The PDK used here is IHP SG13G2 with a modified .lib file: the timing, capacitance and power values were changed, while the .lef, .gds and wire RC files are unchanged. All results below are for the modified .lib, and differ from what the original PDK gives.

## config.mk

```make
export PLATFORM = ihp-sg13g2
export DESIGN_NAME = chacha_block_reader
export DESIGN_NICKNAME = d
export VERILOG_FILES = /design/src/rtl/chacha_block_reader.sv
export SDC_FILE = /design/constraint.sdc
export NUM_CORES = 1
export LEC_CHECK = 0
export BUFFER_PORTS_ARGS = -buffer_cell sg13g2_buf_2
export CORE_ASPECT_RATIO = 1.5
export CORE_UTILIZATION = 56
export DETAILED_ROUTE_END_ITERATION = 16
export HOLD_SLACK_MARGIN = 0.05
export LIB_FILES = /design/modified/sg13g2_stdcell_typ_1p20V_25C.lib
export MAX_ROUTING_LAYER = Metal4
export PLACE_DENSITY = 0.9
export RECOVER_POWER = 25
export SYNTH_ARGS = -nofsm -noshare
export SYNTH_HDL_FRONTEND = slang
export SYNTH_SLANG_ARGS = --single-unit
export TNS_END_PERCENT = 30
```

## constraint.sdc

```tcl
create_clock -name clk -period 0.8 [get_ports clk]
set_input_delay 0.04 -clock clk [delete_from_list [all_inputs] [get_ports clk]]
set_output_delay 0.04 -clock clk [all_outputs]
set_load 0.01 [all_outputs]
```

## src/rtl/chacha_block_reader.sv

```systemverilog
// Reads one block of WORDS 32-bit words from the core's word port and
// serializes each word into bytes on a valid/ready byte stream.
module chacha_block_reader #(
  parameter int unsigned WORDS         = 16,
  parameter int unsigned READ_LATENCY  = 1,
  parameter bit          BYTE_ORDER_LE = 1'b1
) (
  input  logic        clk,
  input  logic        rst,
  input  logic        start,
  input  logic        abort,
  output logic        busy,
  output logic        done,
  output logic [3:0]  core_addr,
  input  logic [31:0] core_data,
  output logic [7:0]  out_data,
  output logic        out_valid,
  input  logic        out_ready
);

  localparam int unsigned IDX_W = (WORDS > 1) ? $clog2(WORDS) : 1;
  localparam logic [IDX_W-1:0] WORD_LAST = IDX_W'(WORDS - 1);
  localparam logic [1:0]       WAIT_LAST = 2'(READ_LATENCY - 1);

  typedef enum logic [1:0] {
    IDLE,
    FETCH,
    EMIT,
    FINISH
  } state_e;

  state_e           state_q, state_d;
  logic [IDX_W-1:0] word_q, word_d;
  logic [1:0]       wait_q, wait_d;
  logic [1:0]       byte_q, byte_d;
  logic [31:0]      shift_q, shift_d;
  logic [3:0]       addr_q, addr_d;
  logic             handshake;

  always_ff @(posedge clk) begin
    if (rst) begin
      state_q <= IDLE;
      word_q  <= '0;
      wait_q  <= '0;
      byte_q  <= '0;
      shift_q <= '0;
      addr_q  <= '0;
    end else begin
      state_q <= state_d;
      word_q  <= word_d;
      wait_q  <= wait_d;
      byte_q  <= byte_d;
      shift_q <= shift_d;
      addr_q  <= addr_d;
    end
  end

  always_comb begin
    state_d   = state_q;
    word_d    = word_q;
    wait_d    = wait_q;
    byte_d    = byte_q;
    shift_d   = shift_q;
    addr_d    = addr_q;
    handshake = (state_q == EMIT) && out_ready;

    unique case (state_q)
      IDLE: begin
        if (start) begin
          state_d = FETCH;
          word_d  = '0;
          wait_d  = '0;
          addr_d  = '0;
        end
      end
      FETCH: begin
        if (wait_q == WAIT_LAST) begin
          shift_d = core_data;
          byte_d  = '0;
          state_d = EMIT;
        end else begin
          wait_d = wait_q + 2'd1;
        end
      end
      EMIT: begin
        if (handshake) begin
          // The outgoing byte always sits at the same end of the shift register.
          shift_d = BYTE_ORDER_LE ? {8'h00, shift_q[31:8]} : {shift_q[23:0], 8'h00};
          byte_d  = byte_q + 2'd1;
          if (byte_q == 2'd3) begin
            if (word_q == WORD_LAST) begin
              state_d = FINISH;
            end else begin
              word_d  = word_q + 1'b1;
              addr_d  = 4'(word_q + 1'b1);
              wait_d  = '0;
              state_d = FETCH;
            end
          end
        end
      end
      FINISH: begin
        state_d = IDLE;
        addr_d  = '0;
      end
      default: state_d = IDLE;
    endcase

    // Abort overrides anything the active state decided, including a handshake.
    if (abort && (state_q != IDLE)) begin
      state_d = IDLE;
      word_d  = '0;
      wait_d  = '0;
      byte_d  = '0;
      addr_d  = '0;
    end
  end

  assign out_valid = (state_q == EMIT);
  assign busy      = (state_q == FETCH) || (state_q == EMIT);
  assign done      = (state_q == FINISH);
  assign core_addr = addr_q;
  assign out_data  = out_valid ? (BYTE_ORDER_LE ? shift_q[7:0] : shift_q[31:24]) : '0;

endmodule
```

## ihp-sg13g2_excerpts/config.mk

```make
# Excerpt of ihp-sg13g2/config.mk
# A value set with ?= is a default, which the design's own settings replace.
export DONT_USE_CELLS += \
sg13g2_lgcp_1 \
sg13g2_sighold \
sg13g2_slgcp_1 \
sg13g2_dfrbp_2
export IO_PLACER_V ?= Metal2
export IO_PLACER_H ?= Metal3
export CORE_MARGIN ?= 17.5
export PLACE_DENSITY ?= 0.65
export MIN_ROUTING_LAYER    ?= Metal2
export MAX_ROUTING_LAYER    ?= Metal5
```

## ihp-sg13g2_excerpts/tech.lef

```lef
# Excerpt of ihp-sg13g2/lef/sg13g2_tech.lef
LAYER Metal2
  TYPE ROUTING ;
  DIRECTION VERTICAL ;
  PITCH 0.48 ;
  WIDTH 0.20 ;
END Metal2
LAYER Metal3
  TYPE ROUTING ;
  DIRECTION HORIZONTAL ;
  PITCH 0.42 ;
  WIDTH 0.20 ;
END Metal3
LAYER Metal4
  TYPE ROUTING ;
  DIRECTION VERTICAL ;
  PITCH 0.48 ;
  WIDTH 0.20 ;
END Metal4
LAYER Metal5
  TYPE ROUTING ;
  DIRECTION HORIZONTAL ;
  PITCH 0.42 ;
  WIDTH 0.20 ;
END Metal5
# Excerpt of ihp-sg13g2/lef/sg13g2_stdcell.lef
SITE CoreSite
  CLASS CORE ;
  SIZE 0.48 BY 3.78 ;
END CoreSite
```

## ihp-sg13g2_excerpts/setRC.tcl

```tcl
# Excerpt of ihp-sg13g2/setRC.tcl
# kohm/um and pF/um, for estimates until the routed wires are extracted.
set_layer_rc -layer Metal2 -resistance 2.53519E-03 -capacitance 1.69121E-04
set_layer_rc -layer Metal3 -resistance 1.54329E-03 -capacitance 1.82832E-04
set_layer_rc -layer Metal4 -resistance 6.31424E-04 -capacitance 1.66454E-04
set_layer_rc -layer Metal5 -resistance 6.84051E-04 -capacitance 8.57431E-05
set_wire_rc -signal -resistance 2.07259E-03 -capacitance 1.73072E-04
set_wire_rc -clock -resistance 2.48603E-03 -capacitance 1.44812E-04
```

## ihp-sg13g2_excerpts/modified/cells.lib

```liberty
/* Modified .lib (not the original IHP SG13G2 values) */
/* Excerpt of the modified library that the flow read. It holds, for a selection of cell families,
   the type with the most total area after synthesis of the first run. Some cells of the worst setup
   path after synthesis of the first run are included. Delay tables are given for some arcs of that
   path, cut to the rows and columns near its slews and loads. The other tables are samples, cut to
   their first index points. Everything else is left out. */
/* /design/modified/sg13g2_stdcell_typ_1p20V_25C.lib (modified) */
library (sg13g2_stdcell_typ_1p20V_25C) {
  delay_model : table_lookup;
  capacitive_load_unit (1,pf);
  leakage_power_unit : "1pW";
  time_unit : "1ns";
  voltage_unit : "1V";
  nom_voltage : 1.2;
  power_lut_template (POWER_7x7ds1) {
    variable_1 : input_transition_time;
    variable_2 : total_output_net_capacitance;
  }
  lu_table_template (TIMING_DELAY_7x7ds1) {
    variable_1 : input_net_transition;
    variable_2 : total_output_net_capacitance;
  }
  power_lut_template (passive_POWER_7x1ds1) {
    variable_1 : input_transition_time;
  }
  cell (sg13g2_a21oi_1) {
    area : 9.072;
    cell_leakage_power : 51.5147;
    pin (Y) {
      direction : "output";
      function : "!((A1*A2)+B1)";
      timing () {
        related_pin : "A1";
        timing_sense : negative_unate;
        timing_type : combinational;
        cell_fall (TIMING_DELAY_7x7ds1) {
          index_1 ("0.0186, 0.0966");
          index_2 ("0.001, 0.0234");
          values ( \
            "0.0284308, 0.0966794", \
            "0.0494155, 0.126927" \
          );
        }
      }
    }
    pin (A1) {
      direction : "input";
      capacitance : 0.00280295;
    }
    pin (A2) {
      direction : "input";
      capacitance : 0.00283603;
    }
    pin (B1) {
      direction : "input";
      capacitance : 0.00267681;
    }
  }
  cell (sg13g2_and2_1) {
    area : 9.072;
    cell_leakage_power : 81.1899;
    pin (X) {
      direction : "output";
      function : "(A*B)";
    }
    pin (A) {
      direction : "input";
      capacitance : 0.00300022;
    }
    pin (B) {
      direction : "input";
      capacitance : 0.00299262;
    }
  }
  cell (sg13g2_and3_1) {
    area : 12.7008;
    pin (X) {
      direction : "output";
      function : "(A*B*C)";
      timing () {
        related_pin : "B";
        timing_sense : positive_unate;
        timing_type : combinational;
        cell_fall (TIMING_DELAY_7x7ds1) {
          index_1 ("0.0186, 0.0966, 0.174");
          index_2 ("0.001, 0.0234, 0.039");
          values ( \
            "0.0617182, 0.115902, 0.149041", \
            "0.0963481, 0.151517, 0.184685", \
            "0.119157, 0.175929, 0.209151" \
          );
        }
      }
    }
    pin (A) {
      direction : "input";
      capacitance : 0.00299215;
    }
    pin (B) {
      direction : "input";
      capacitance : 0.002967;
    }
    pin (C) {
      direction : "input";
      capacitance : 0.00297653;
    }
  }
  cell (sg13g2_buf_16) {
    area : 45.36;
    pin (X) {
      direction : "output";
      function : "A";
      timing () {
        related_pin : "A";
        timing_sense : positive_unate;
        timing_type : combinational;
        cell_rise (TIMING_DELAY_7x7ds1) {
          index_1 ("0.0186, 0.0966");
          index_2 ("0.001, 0.3744");
          values ( \
            "0.0380593, 0.0883606", \
            "0.0636548, 0.114768" \
          );
        }
      }
    }
    pin (A) {
      direction : "input";
      capacitance : 0.0172204;
    }
  }
  cell (sg13g2_buf_8) {
    area : 23.5872;
    cell_leakage_power : 540.298;
    pin (X) {
      direction : "output";
      function : "A";
    }
    pin (A) {
      direction : "input";
      capacitance : 0.00865144;
    }
  }
  cell (sg13g2_dfrbpq_1) {
    area : 48.9888;
    cell_leakage_power : 377.782;
    pin (Q) {
      direction : "output";
      function : "IQ";
      timing () {
        related_pin : "CLK";
        timing_sense : non_unate;
        timing_type : rising_edge;
        cell_rise (TIMING_DELAY_7x7ds1) {
          index_1 ("0.0186, 0.0966");
          index_2 ("0.0234, 0.039");
          values ( \
            "0.148443, 0.177464", \
            "0.174, 0.2031" \
          );
        }
      }
    }
    pin (CLK) {
      direction : "input";
      capacitance : 0.00288047;
      internal_power () {
        rise_power (passive_POWER_7x1ds1) {
          index_1 ("0.0186, 0.0966");
          values ( \
            "0.00983165, 0.00948784" \
          );
        }
      }
    }
    pin (D) {
      direction : "input";
      capacitance : 0.0014764;
    }
    pin (RESET_B) {
      direction : "input";
      capacitance : 0.00529013;
    }
    ff (IQ,IQN) {
      clear : "RESET_B'";
      clocked_on : "CLK";
      next_state : "D";
    }
  }
  cell (sg13g2_inv_1) {
    area : 5.4432;
    cell_leakage_power : 47.2524;
    pin (Y) {
      direction : "output";
      function : "!(A)";
      timing () {
        related_pin : "A";
        timing_sense : negative_unate;
        timing_type : combinational;
        cell_rise (TIMING_DELAY_7x7ds1) {
          index_1 ("0.0186, 0.0966, 0.174");
          index_2 ("0.001, 0.0234, 0.039");
          values ( \
            "0.0137783, 0.0568809, 0.0858518", \
            "0.0266884, 0.0853439, 0.115469", \
            "0.0331377, 0.10789, 0.141529" \
          );
        }
      }
    }
    pin (A) {
      direction : "input";
      capacitance : 0.00243733;
    }
  }
  cell (sg13g2_mux2_1) {
    area : 18.144;
    cell_leakage_power : 145.34;
    pin (X) {
      direction : "output";
      function : "(!S*A0)+(S*A1)";
      timing () {
        related_pin : "A0";
        timing_sense : positive_unate;
        timing_type : combinational;
        cell_rise (TIMING_DELAY_7x7ds1) {
          index_1 ("0.0186, 0.0966, 0.174");
          index_2 ("0.001, 0.0234");
          values ( \
            "0.0762072, 0.144328", \
            "0.110464, 0.178905", \
            "0.133775, 0.203078" \
          );
        }
      }
      internal_power () {
        related_pin : "S";
        rise_power (POWER_7x7ds1) {
          index_1 ("0.0186, 0.0966");
          index_2 ("0.001, 0.0234, 0.039");
          values ( \
            "0.00753372, 0.00784962, 0.00787244", \
            "0.00745791, 0.00775779, 0.00780626" \
          );
        }
      }
    }
    pin (A0) {
      direction : "input";
      capacitance : 0.00300299;
    }
    pin (A1) {
      direction : "input";
      capacitance : 0.00311538;
    }
    pin (S) {
      direction : "input";
      capacitance : 0.00545433;
    }
  }
  cell (sg13g2_nand2_1) {
    area : 7.2576;
    cell_leakage_power : 35.7481;
    pin (Y) {
      direction : "output";
      function : "!(A*B)";
    }
    pin (A) {
      direction : "input";
      capacitance : 0.00328996;
    }
    pin (B) {
      direction : "input";
      capacitance : 0.00339506;
    }
  }
  cell (sg13g2_nand4_1) {
    area : 10.8864;
    pin (Y) {
      direction : "output";
      function : "!(A*B*C*D)";
      timing () {
        related_pin : "B";
        timing_sense : negative_unate;
        timing_type : combinational;
        cell_fall (TIMING_DELAY_7x7ds1) {
          index_1 ("0.0186, 0.0966");
          index_2 ("0.001, 0.0234, 0.039");
          values ( \
            "0.0519929, 0.181915, 0.271218", \
            "0.0708863, 0.205294, 0.295036" \
          );
        }
      }
    }
    pin (A) {
      direction : "input";
      capacitance : 0.00327297;
    }
    pin (B) {
      direction : "input";
      capacitance : 0.00343179;
    }
    pin (C) {
      direction : "input";
      capacitance : 0.00345314;
    }
    pin (D) {
      direction : "input";
      capacitance : 0.00341925;
    }
  }
  cell (sg13g2_nor2_1) {
    area : 7.2576;
    cell_leakage_power : 53.071;
    pin (Y) {
      direction : "output";
      function : "!(A+B)";
      timing () {
        related_pin : "A";
        timing_sense : negative_unate;
        timing_type : combinational;
        cell_rise (TIMING_DELAY_7x7ds1) {
          index_1 ("0.0186, 0.0966");
          index_2 ("0.001, 0.0234, 0.039");
          values ( \
            "0.030622, 0.126229, 0.191768", \
            "0.0478957, 0.148949, 0.214708" \
          );
        }
      }
      internal_power () {
        related_pin : "B";
        rise_power (POWER_7x7ds1) {
          index_1 ("0.0186, 0.0966");
          index_2 ("0.001, 0.0234, 0.039");
          values ( \
            "0.00139557, 0.0016566, 0.00165816", \
            "0.00134345, 0.00149835, 0.00152054" \
          );
        }
      }
    }
    pin (A) {
      direction : "input";
      capacitance : 0.0035576;
    }
    pin (B) {
      direction : "input";
      capacitance : 0.0034153;
    }
  }
  cell (sg13g2_o21ai_1) {
    area : 9.072;
    cell_leakage_power : 55.7216;
    pin (Y) {
      direction : "output";
      function : "!((A1+A2)*B1)";
      timing () {
        related_pin : "A1";
        timing_sense : negative_unate;
        timing_type : combinational;
        cell_rise (TIMING_DELAY_7x7ds1) {
          index_1 ("0.0186, 0.0966");
          index_2 ("0.001, 0.0234");
          values ( \
            "0.0655047, 0.219154", \
            "0.0934413, 0.250911" \
          );
        }
      }
    }
    pin (A1) {
      direction : "input";
      capacitance : 0.00320297;
    }
    pin (A2) {
      direction : "input";
      capacitance : 0.00317357;
    }
    pin (B1) {
      direction : "input";
      capacitance : 0.00304915;
    }
  }
  cell (sg13g2_or2_1) {
    area : 9.072;
    cell_leakage_power : 83.8734;
    pin (X) {
      direction : "output";
      function : "(A+B)";
      timing () {
        related_pin : "A";
        timing_sense : positive_unate;
        timing_type : combinational;
        cell_rise (TIMING_DELAY_7x7ds1) {
          index_1 ("0.0186, 0.0966, 0.174");
          index_2 ("0.001, 0.0234");
          values ( \
            "0.0343837, 0.074628", \
            "0.0570535, 0.0976171", \
            "0.0716732, 0.112767" \
          );
        }
      }
    }
    pin (A) {
      direction : "input";
      capacitance : 0.00207375;
    }
    pin (B) {
      direction : "input";
      capacitance : 0.00192958;
    }
  }
  cell (sg13g2_tiehi) {
    area : 7.2576;
    cell_leakage_power : 52.8402;
    pin (L_HI) {
      direction : "output";
      function : "1";
    }
  }
  cell (sg13g2_xnor2_1) {
    area : 14.5152;
    cell_leakage_power : 107.122;
    pin (Y) {
      direction : "output";
      function : "!(A^B)";
      timing () {
        related_pin : "A";
        timing_sense : non_unate;
        timing_type : combinational;
        cell_rise (TIMING_DELAY_7x7ds1) {
          index_1 ("0.0186, 0.0966, 0.174");
          index_2 ("0.001, 0.0234, 0.039");
          values ( \
            "0.0359014, 0.123034, 0.182389", \
            "0.0540789, 0.144265, 0.20386", \
            "0.0653712, 0.162602, 0.222712" \
          );
        }
      }
    }
    pin (A) {
      direction : "input";
      capacitance : 0.00477852;
    }
    pin (B) {
      direction : "input";
      capacitance : 0.00432506;
    }
  }
}
```

Results with the modified .lib:
# The excerpt's cells in the synthesized netlist of the first run
synth_cells_by_type:
  columns: ["cell_type", "n", "total_area_um2"]
  rows:
  - ["dfrbpq_1", 46, 2253.5]
  - ["nor2_1", 66, 479.0]
  - ["mux2_1", 25, 453.6]
  - ["o21ai_1", 15, 136.1]
  - ["a21oi_1", 13, 117.9]
  - ["buf_8", 5, 117.9]
  - ["and2_1", 10, 90.7]
  - ["nand2_1", 9, 65.3]
  - ["inv_1", 9, 49.0]
  - ["buf_16", 1, 45.4]
  - ["xnor2_1", 2, 29.0]
  - ["nand4_1", 2, 21.8]
  - ["and3_1", 1, 12.7]
  - ["or2_1", 1, 9.1]
  - ["tiehi", 1, 7.3]
  - ["other types (16)", 69, 698.2]
  - ["total", 275, 4586.4]

# Slew, load and delay along the worst setup path after synthesis of the first run
# No wires, ideal clock.
synth_path_start:
  kind: "flip-flop to flip-flop"
  launch_clock_arrival_ns: 0.0000
synth_arcs:
  columns: ["cell_type", "pins", "edges", "input_slew_ns", "load_cap_pF", "cell_delay_ns", "out_arrival_ns"]
  rows:
  - ["dfrbpq_1", "CLK to Q", "rise to rise", 0.0000, 0.0307, 0.1559, 0.1559]
  - ["buf_16", "A to X", "rise to rise", 0.0886, 0.0311, 0.0652, 0.2211]
  - ["nand4_1", "B to Y", "rise to fall", 0.0170, 0.0083, 0.0938, 0.3149]
  - ["and3_1", "B to X", "fall to fall", 0.0941, 0.0155, 0.1309, 0.4458]
  - ["o21ai_1", "A1 to Y", "fall to rise", 0.0553, 0.0028, 0.0910, 0.5367]
  - ["a21oi_1", "A1 to Y", "rise to fall", 0.0658, 0.0015, 0.0427, 0.5795]
synth_capture:
  t_arrival_ns: 0.5795
  t_required_ns: 0.7192
  slack_ns: 0.1398

Results with the modified .lib:
==> results.sh, run 1 <==
export IMPL_postSynthAreaPerCell_um2=16.7
export IMPL_vias=2286
export IMPL_firstDrtPassIters=4
export IMPL_first_global_vias=2242
export IMPL_final_common_cell="nor2_1"
export IMPL_synthDistinctLibCells=31
export IMPL_synth_cells=275
export IMPL_finalHoldViolCount=0
export IMPL_clk_path_buf_depth=2
export IMPL_clkSinkCount=46
export IMPL_drt_metal2_wl_um=5320
export IMPL_hp_start="rst"
export IMPL_ant_nets=0
export IMPL_antenna_found_initial=0
export IMPL_placed_cell_area_mm2=0.00539
export IMPL_min_period_ps=746
export IMPL_wl_metal4_um=482
export IMPL_io_buffers=51
export IMPL_grt_pass1_wl_um=14700
export IMPL_crit_buf_inv=2
export IMPL_period_share=0.932
export IMPL_cp_arrival_ps=810
export IMPL_nets=444
export IMPL_vias_per_cell=5.62
export IMPL_fmax_ghz=1.34
export IMPL_synth_area_mm2=0.00459
export IMPL_crit_family="simple AND/OR/NAND/NOR gates"
export IMPL_metal3_length_um=3390
export IMPL_dp_hpwl_um=6940
export IMPL_slew_limit_headroom=0.937
export IMPL_crit_type="flop to flop"
export IMPL_ys_flop_type="dfrbpq_1"
export IMPL_fin_ws_ps=54.2
export IMPL_rows=28
export IMPL_core_mm2=0.00777
export IMPL_peakVddDrop_mv=11.0
export IMPL_gp_congestion=0.626
export IMPL_fp_dieH_um=146
export IMPL_syn2layout_area_growth_pct=25.0
export IMPL_antenna_cells=0
export IMPL_worst_slew_pin_slew_ps=158
export IMPL_clock_skew_ps=5.32
export IMPL_critPathMaxFanout=7
export IMPL_min_path_type="input port to flop"
export IMPL_critical_path_cell_count=6
export IMPL_cts_tree="built"
export IMPL_track_usage=0.117
export IMPL_reg2reg_to="shift_q[2]"
export IMPL_num_io_pins=52
export IMPL_worst_path_max_delay_cell="dfrbpq_1"
export IMPL_path_cells="nand2b_2, o21ai_1, buf_8, buf_1, nor2_1, nor3_1"
export IMPL_total_power_uw=5070
export IMPL_max_cap_violations=0
export IMPL_routed_wl_um=9190
export IMPL_clock_root_buffer="buf_4"
export IMPL_crit_required_ps=870
export IMPL_dieArea_mm2=0.0159
export IMPL_drt_drc_violations_left=0
export IMPL_hold_depth=3
export IMPL_top_layer="Metal4"
export IMPL_synth_seq_cells=46
export IMPL_start_util=0.590
export IMPL_die_width_um=109
export IMPL_synth_warning_count=1
export IMPL_place_ws_ps=19.2
export IMPL_reg2reg_depth=6
export IMPL_wl_per_cell_um=22.6
export IMPL_cts_htree_levels=3
export IMPL_slew_viol_final=0
export IMPL_overflow=0
export IMPL_drv_fanout=0
export IMPL_holdPathEnd="byte_q[1]"
export IMPL_first_iter_violations=216
export IMPL_taps=0
export IMPL_p_per_area_mw_per_mm2=884
export IMPL_grt_start_max_net_pins=9
export IMPL_final_cell_mix="nor2_1 (66), buf_2 (56), tiehi (46), dfrbpq_1 (45), nor3_1 (28)"
export IMPL_p_leak_uw=0.131
export IMPL_setup_viol=0
export IMPL_startpoint_type="flop"
export IMPL_final_cell_area_mm2=0.00573
export IMPL_cp_end_kind="flop"
export IMPL_max_stage_delay_ps=150
export IMPL_r2r_slack_ps=50
export IMPL_drive_gt1_frac=0.199
export IMPL_reg2reg_from="state_q[1]"
export IMPL_insertion_delay_ps=150
export IMPL_outcome="finished clean"
export IMPL_path_clk_slew_ps=30
export IMPL_cts_inserted_buffers=9
export IMPL_synth_seq_area_share=0.491
synth_stat cells, drive strengths merged (3+ instances only):
cell type  instances  share of area
a21oi             13          0.026
a22oi             10          0.024
and2              10          0.020
buf               17          0.058
dfrbpq            46           0.49
inv                9          0.011
mux2              25          0.099
nand2              9          0.014
nand2b             6          0.014
nand3b             3         0.0083
nor2              68           0.11
nor3              28          0.055
o21ai             15          0.030
tightest hold or removal path, stage by stage:
cell,delay (ps)
buf_2,60
nand2b_2,70
a21oi_1,20
how the worst max path moves through the flow:
stage,to,start,slack [ps]
global placement,core_addr[3],state_q[1],70
finish,shift_q[2],state_q[1],50
floorplan,core_addr[3],state_q[1],140
detailed placement,core_addr[3],state_q[1],20
CTS,out_data[1],state_q[0],4
global route,wait_q[1],state_q[1],-0.5
timing repair:
action,4_1_cts,5_1_grt
setup buffers,0,3
hold buffers,8,0
hold endpoints to repair,8,0
resized for setup,3,7
endpoints found under the setup margin,8,33
pin swaps,0,2
state kept, by name, summed over array words and instances (netlist names):
register and flops:
word_q 4, wait_q 2, byte_q 2, state_q 2, shift_q 32, core_addr 4
per-layer routing:
metal,vias up,GRT usage
Metal5,-,-
Metal4,0,0.00121
Metal3,80,0.106
Metal2,1019,0.247
Metal1,1187,-
metrics by stage:
step	setup TNS, ps	utilization	hold slack [ps]	std cells
2_1_floorplan	0	-	130	320
3_3_place_gp	0	0.694	175	385
3_5_place_dp	0	0.694	175	385
4_1_cts	0	0.730	53.7	404
5_1_grt	-0.466	0.738	52.4	407
6_report	0	0.738	60.7	407
logic make-up after synthesis:
| kind of cell | after synthesis | share of synthesized area |
|---|---|---|
| other | 1 | 0.00158 |
| buffers and inverters | 26 | 0.0688 |
| AO/OA/AOI/OAI | 41 | 0.0881 |
| multiplexers | 25 | 0.0989 |
| flip-flops | 46 | 0.491 |
| AND/OR/NAND/NOR | 133 | 0.242 |
| XOR/XNOR | 3 | 0.00949 |
final cells by class:
class,count,area (um2)
flip-flops and latches,46,2260
fillers,356,2040
multi-input cells,202,2020
repair buffers,93,931
tie cells,46,334
clock buffers,11,149
inverters,9,49.0
report_power, final:
| part | total, uW | internal (uW) | switching (uW) |
|---|---|---|---|
| logic | 1050 | 407 | 640 |
| registers | 3220 | 3110 | 109 |
| clock network | 799 | 274 | 525 |
| total | 5070 | 3790 | 1270 |
(Power assumes the default switching activity.)
==> inputs of run 2 (changes only) <==
- SETUP_SLACK_MARGIN: default -> 0.15
Results with the modified .lib:
==> run 2 against run 1 <==
Register-to-register slack about the same. Count of clock-buffer cells in the layout up 5. Highest routed layer unchanged. Via count up 12%. Combinational power up 30%. Sequential share of layout area down 2.8 points. Setup slack better by 6.1 ps. Die area unchanged. Sequential power about the same. Critical path depth up 2. Flip-flop and latch count unchanged. Critical endpoint is now shift_q[9]. Clock power up 8.8%. Power up 7.6%.
==> results.sh, run 2 (synthesized netlist as in run 1, its figures left out) <==
export IMPL_cp_arrival_ps=800
export IMPL_reg2reg_to="shift_q[9]"
export IMPL_hold_depth=4
export IMPL_vias_per_cell=5.98
export IMPL_slew_viol_final=0
export IMPL_placed_cell_area_mm2=0.00536
export IMPL_core_mm2=0.00777
export IMPL_drt_drc_violations_left=0
export IMPL_path_cells="nand2b_1, inv_2, buf_1, a22oi_1, buf_8, buf_4, nor2_1, nor3_1"
export IMPL_first_iter_violations=251
export IMPL_slew_limit_headroom=0.927
export IMPL_fp_dieH_um=146
export IMPL_gp_congestion=0.619
export IMPL_num_io_pins=52
export IMPL_crit_type="flop to flop"
export IMPL_final_cell_area_mm2=0.00619
export IMPL_multi_input_area_mm2=0.00207
export IMPL_max_cap_violations=0
export IMPL_clkSinkCount=46
export IMPL_grt_setup_unrepaired="yes"
export IMPL_antenna_found_initial=0
export IMPL_crit_family="buffers and inverters"
export IMPL_die_width_um=109
export IMPL_clock_skew_ps=9.64
export IMPL_start_util=0.590
export IMPL_final_common_cell="nor2_1"
export IMPL_final_cell_mix="nor2_1 (60), buf_2 (57), tiehi (46), dfrbpq_1 (43), buf_1 (34)"
export IMPL_dp_hpwl_um=6800
export IMPL_crit_required_ps=860
export IMPL_fmax_ghz=1.35
export IMPL_p_leak_uw=0.122
export IMPL_drv_fanout=0
export IMPL_p_per_area_mw_per_mm2=881
export IMPL_insertion_delay_ps=160
export IMPL_hp_start="rst"
export IMPL_nets=462
export IMPL_reg2reg_depth=8
export IMPL_io_buffers=51
export IMPL_path_clk_slew_ps=40
export IMPL_cts_htree_levels=3
export IMPL_peakVddDrop_mv=8.14
export IMPL_cp_end_kind="flop"
export IMPL_crit_buf_inv=4
export IMPL_rows=28
export IMPL_min_period_ps=740
export IMPL_drive_gt1_frac=0.247
export IMPL_vias=2570
export IMPL_dieArea_mm2=0.0159
export IMPL_cts_inserted_buffers=9
export IMPL_reg2reg_from="state_q[0]"
export IMPL_overflow=0
export IMPL_period_share=0.925
export IMPL_r2r_slack_ps=60
export IMPL_worst_path_max_delay_cell="dfrbpq_2"
export IMPL_seq_area_mm2=0.00226
export IMPL_ant_nets=0
export IMPL_setup_viol=0
export IMPL_largest_register="shift_q"
export IMPL_antenna_cells=0
export IMPL_cts_tree="built"
export IMPL_track_usage=0.124
export IMPL_min_path_type="input port to flop"
export IMPL_tns_ps=0
export IMPL_critPathMaxFanout=7
export IMPL_syn2layout_area_growth_pct=34.9
export IMPL_firstDrtPassIters=4
export IMPL_wl_per_cell_um=25.9
export IMPL_clock_root_buffer="buf_4"
export IMPL_max_stage_delay_ps=140
export IMPL_routed_wl_um=11100
export IMPL_holdPathEnd="word_q[1]"
export IMPL_num_fill_cells=272
export IMPL_first_global_vias=2323
export IMPL_finalHoldViolCount=0
export IMPL_taps=0
export IMPL_clk_path_buf_depth=2
export IMPL_outcome="finished clean"
export IMPL_grt_pass1_wl_um=15700
export IMPL_largest_reg_flops=32
export IMPL_startpoint_type="flop"
export IMPL_grt_start_max_net_pins=9
export IMPL_worst_slew_pin_slew_ps=182
-- run 2: cell count changes in the layout (fill, tap and decap cells not counted), sizes merged --
| cell | delta |
|---|---|
| buf | +22 |
| dlygate4sd3 | +1 |
-- run 2: layer usage --
metal / routed length, um / part of all wire / up-vias / global-route usage
Metal5: 0 / 0 / - / -
Metal2: 6060 / 0.54 / 1157 / 0.273
Metal3: 3870 / 0.35 / 181 / 0.105
Metal1: - / - / 1232 / -
Metal4: 1190 / 0.11 / 0 / 0.00121
-- run 2: worst max path at each step --
stage	cells after the start	start	to
CTS	6	state_q[0]	shift_q[2]
finish	8	state_q[0]	shift_q[9]
global placement	5	state_q[1]	wait_q[1]
detailed placement	6	state_q[0]	shift_q[2]
floorplan	5	state_q[1]	state_q[1]
global route	8	state_q[0]	shift_q[9]
-- run 2: worst min-delay path: stages --
cell     delay [ps]
buf_2            60
nor4_1           30
nand2_1          30
o21ai_1          40
-- run 2: area by class of cell --
type                            instances  area share
Multi-Input combinational cell        202       0.334
Clock buffer                           16      0.0299
Tie cell                               46      0.0539
Inverter                                9     0.00821
Timing Repair Buffer                  111       0.209
Sequential cell                        46       0.365
-- run 2: timing repair --
item,4_1_cts,5_1_grt
resized for setup,34,16
setup buffers,17,7
endpoints found under the setup margin,54,54
pin swaps,11,10
hold buffers,9,0
endpoints found under the hold margin,9,0
-- run 2: power by group --
part | total [uW] | internal (uW) | switching [uW]
clock | 869 | 315 | 554
combinational | 1360 | 570 | 791
sequential | 3230 | 3110 | 111
-- run 2: per-stage QoR --
step                       util  hold slack, ps  cells  setup slack [ps]  total power (uW)
after detailed placement  0.690             177    381              46.2              4230
final                     0.796            69.8    430              60.3              5460
after global placement    0.690             172    381              73.6              4170
after floorplan               -             130    320               172              3980
after CTS                 0.774            61.0    423               131              5270
after global routing      0.796            68.9    430              8.01              5710
==> inputs of run 3 (changes only) <==
- SETUP_SLACK_MARGIN: 0.15 -> 0.4
Results with the modified .lib:
==> run 3 against run 2 <==
The run now ends with negative setup slack unresolved. Flip-flop and latch count is the same. Fmax decreased by 13%. Die area unchanged. Highest routed layer unchanged. Critical path depth unchanged. Wire length increased by 9.9%. Non-clock buffer count increased by 17. Count of clock-buffer cells in the layout is the same. Register-to-register slack worse by 110 ps. First-iteration DRC count is 7.2% lower.
==> results.sh, run 3 (synthesized netlist as in run 1, its figures left out) <==
export IMPL_period_share=1.07
export IMPL_fin_hold_ws_ps=103
export IMPL_cp_end_kind="flop"
export IMPL_wl_metal4_um=1240
export IMPL_clkSinkCount=46
export IMPL_crit_required_ps=860
export IMPL_metal3_length_um=4540
export IMPL_violations="negative setup slack"
export IMPL_grt_util_metal3=0.121
export IMPL_p_per_area_mw_per_mm2=875
export IMPL_dp_cells=380
export IMPL_use_metal2=0.265
export IMPL_peakVddDrop_mv=14.0
export IMPL_crit_type="flop to flop"
export IMPL_syn2layout_area_growth_pct=39.8
export IMPL_final_cell_area_mm2=0.00641
export IMPL_cts_htree_levels=3
export IMPL_num_io_pins=52
export IMPL_clock_root_buffer="buf_4"
export IMPL_start_util=0.590
export IMPL_total_power_uw=5610
export IMPL_use_metal4=0.00423
export IMPL_overflow=0
export IMPL_track_usage=0.129
export IMPL_grt_pass1_wl_um=16600
export IMPL_dieArea_mm2=0.0159
export IMPL_outcome="finished with violations"
export IMPL_vias_per_cell=5.95
export IMPL_cts_tree="built"
export IMPL_placed_cell_area_mm2=0.00542
export IMPL_io_buffers=51
export IMPL_vias=2660
export IMPL_path_clk_slew_ps=40
export IMPL_routed_wl_um=12200
export IMPL_taps=0
export IMPL_grt_start_max_net_pins=9
export IMPL_startpoint_type="flop"
export IMPL_cp_arrival_ps=920
export IMPL_drive_gt1_frac=0.246
export IMPL_max_cap_violations=0
export IMPL_worst_path_max_delay_cell="o21ai_1"
export IMPL_crit_family="compound AO/OA/AOI/OAI gates"
export IMPL_reg2reg_from="state_q[1]"
export IMPL_final_common_cell="nor2_1"
export IMPL_antenna_cells=0
export IMPL_largest_reg_flops=32
export IMPL_cts_inserted_buffers=9
export IMPL_ant_nets=0
export IMPL_p_leak_uw=0.112
export IMPL_grt_most_used_layer="Metal2"
export IMPL_final_cell_mix="nor2_1 (60), buf_2 (59), buf_1 (47), tiehi (46), dfrbpq_1 (44)"
export IMPL_startpoint="state_q[1]"
export IMPL_hp_start="abort"
export IMPL_wl_per_cell_um=27.4
export IMPL_worst_slew_pin_slew_ps=192
export IMPL_fmax_ghz=1.17
export IMPL_min_period_ps=852
export IMPL_place_ws_ps=50.7
export IMPL_rows=28
export IMPL_drt_metal2_wl_um=6450
export IMPL_drv_fanout=0
export IMPL_r2r_slack_ps=-50
export IMPL_antenna_found_initial=0
export IMPL_path_cells="buf_2, nand2b_2, inv_2, a22oi_1, buf_8, buf_1, o21ai_1, a21oi_1"
export IMPL_clk_path_buf_depth=2
export IMPL_crit_buf_inv=4
export IMPL_critPathMaxFanout=7
export IMPL_first_iter_violations=233
export IMPL_largest_register="shift_q"
export IMPL_first_global_vias=2475
export IMPL_setup_viol=2
export IMPL_clock_skew_ps=8.87
export IMPL_core_mm2=0.00777
export IMPL_fin_ws_ps=-52.3
export IMPL_drt_drc_violations_left=0
export IMPL_max_stage_delay_ps=160
export IMPL_slew_viol_final=0
export IMPL_dp_hpwl_um=6850
export IMPL_firstDrtPassIters=4
export IMPL_die_width_um=109
export IMPL_min_path_type="input port to flop"
export IMPL_fp_dieH_um=146
export IMPL_gp_congestion=0.612
export IMPL_slew_limit_headroom=0.923
export IMPL_nets=479
export IMPL_finalHoldViolCount=0
export IMPL_finalNonFillerCells=447
export IMPL_insertion_delay_ps=150
export IMPL_grt_setup_unrepaired="yes"
==> run 3: cell count changes in the layout (fill, tap and decap cells not counted), sizes merged <==
cell and delta:
buf +17
==> run 3: path summary, 6_finish.rpt <==
path	depth (start not counted)	end
max	8	byte_q[1]
min	4	word_q[1]
max reg2reg	8	byte_q[1]
min reg2reg	2	shift_q[25]
==> run 3: per-layer routing <==
| metal | share of wire | up-vias |
|---|---|---|
| Metal1 | - | 1263 |
| Metal2 | 0.53 | 1243 |
| Metal3 | 0.37 | 154 |
| Metal4 | 0.10 | 0 |
| Metal5 | 0 | - |
==> run 3: where the power goes <==
group	internal (uW)	total, uW	switching (uW)
clock network	316	906	590
registers	3110	3240	127
logic	614	1470	852
==> run 3: per-stage QoR <==
step                utilization  TNS, ps
floorplan                     -        0
finish                    0.825    -64.5
global route              0.825     -167
CTS                       0.781        0
global placement          0.697        0
detailed placement        0.697        0
==> run 3: cell type report <==
cell class,count,area (um2)
multi-input combinational,202,2090
tie,46,334
timing repair buffer,128,1500
clock buffer,16,185
inverter,9,50.8
sequential,46,2260
fill,253,1360
==> run 3: worst reg2reg max path, stage by stage, from the launching register on <==
cell      delay (ps)
dfrbpq_2         150
buf_2             60
nand2b_2          70
inv_2             40
a22oi_1           80
buf_8             70
buf_1             50
o21ai_1          160
a21oi_1           80
==> run 3: what timing repair did <==
action / 4_1_cts / 5_1_grt
pin swaps: 7 / 18
hold buffers: 9 / 0
endpoints found under the hold margin: 10 / 0
setup endpoints to repair: 58 / 60
setup buffers: 18 / 24
resized for setup: 27 / 24
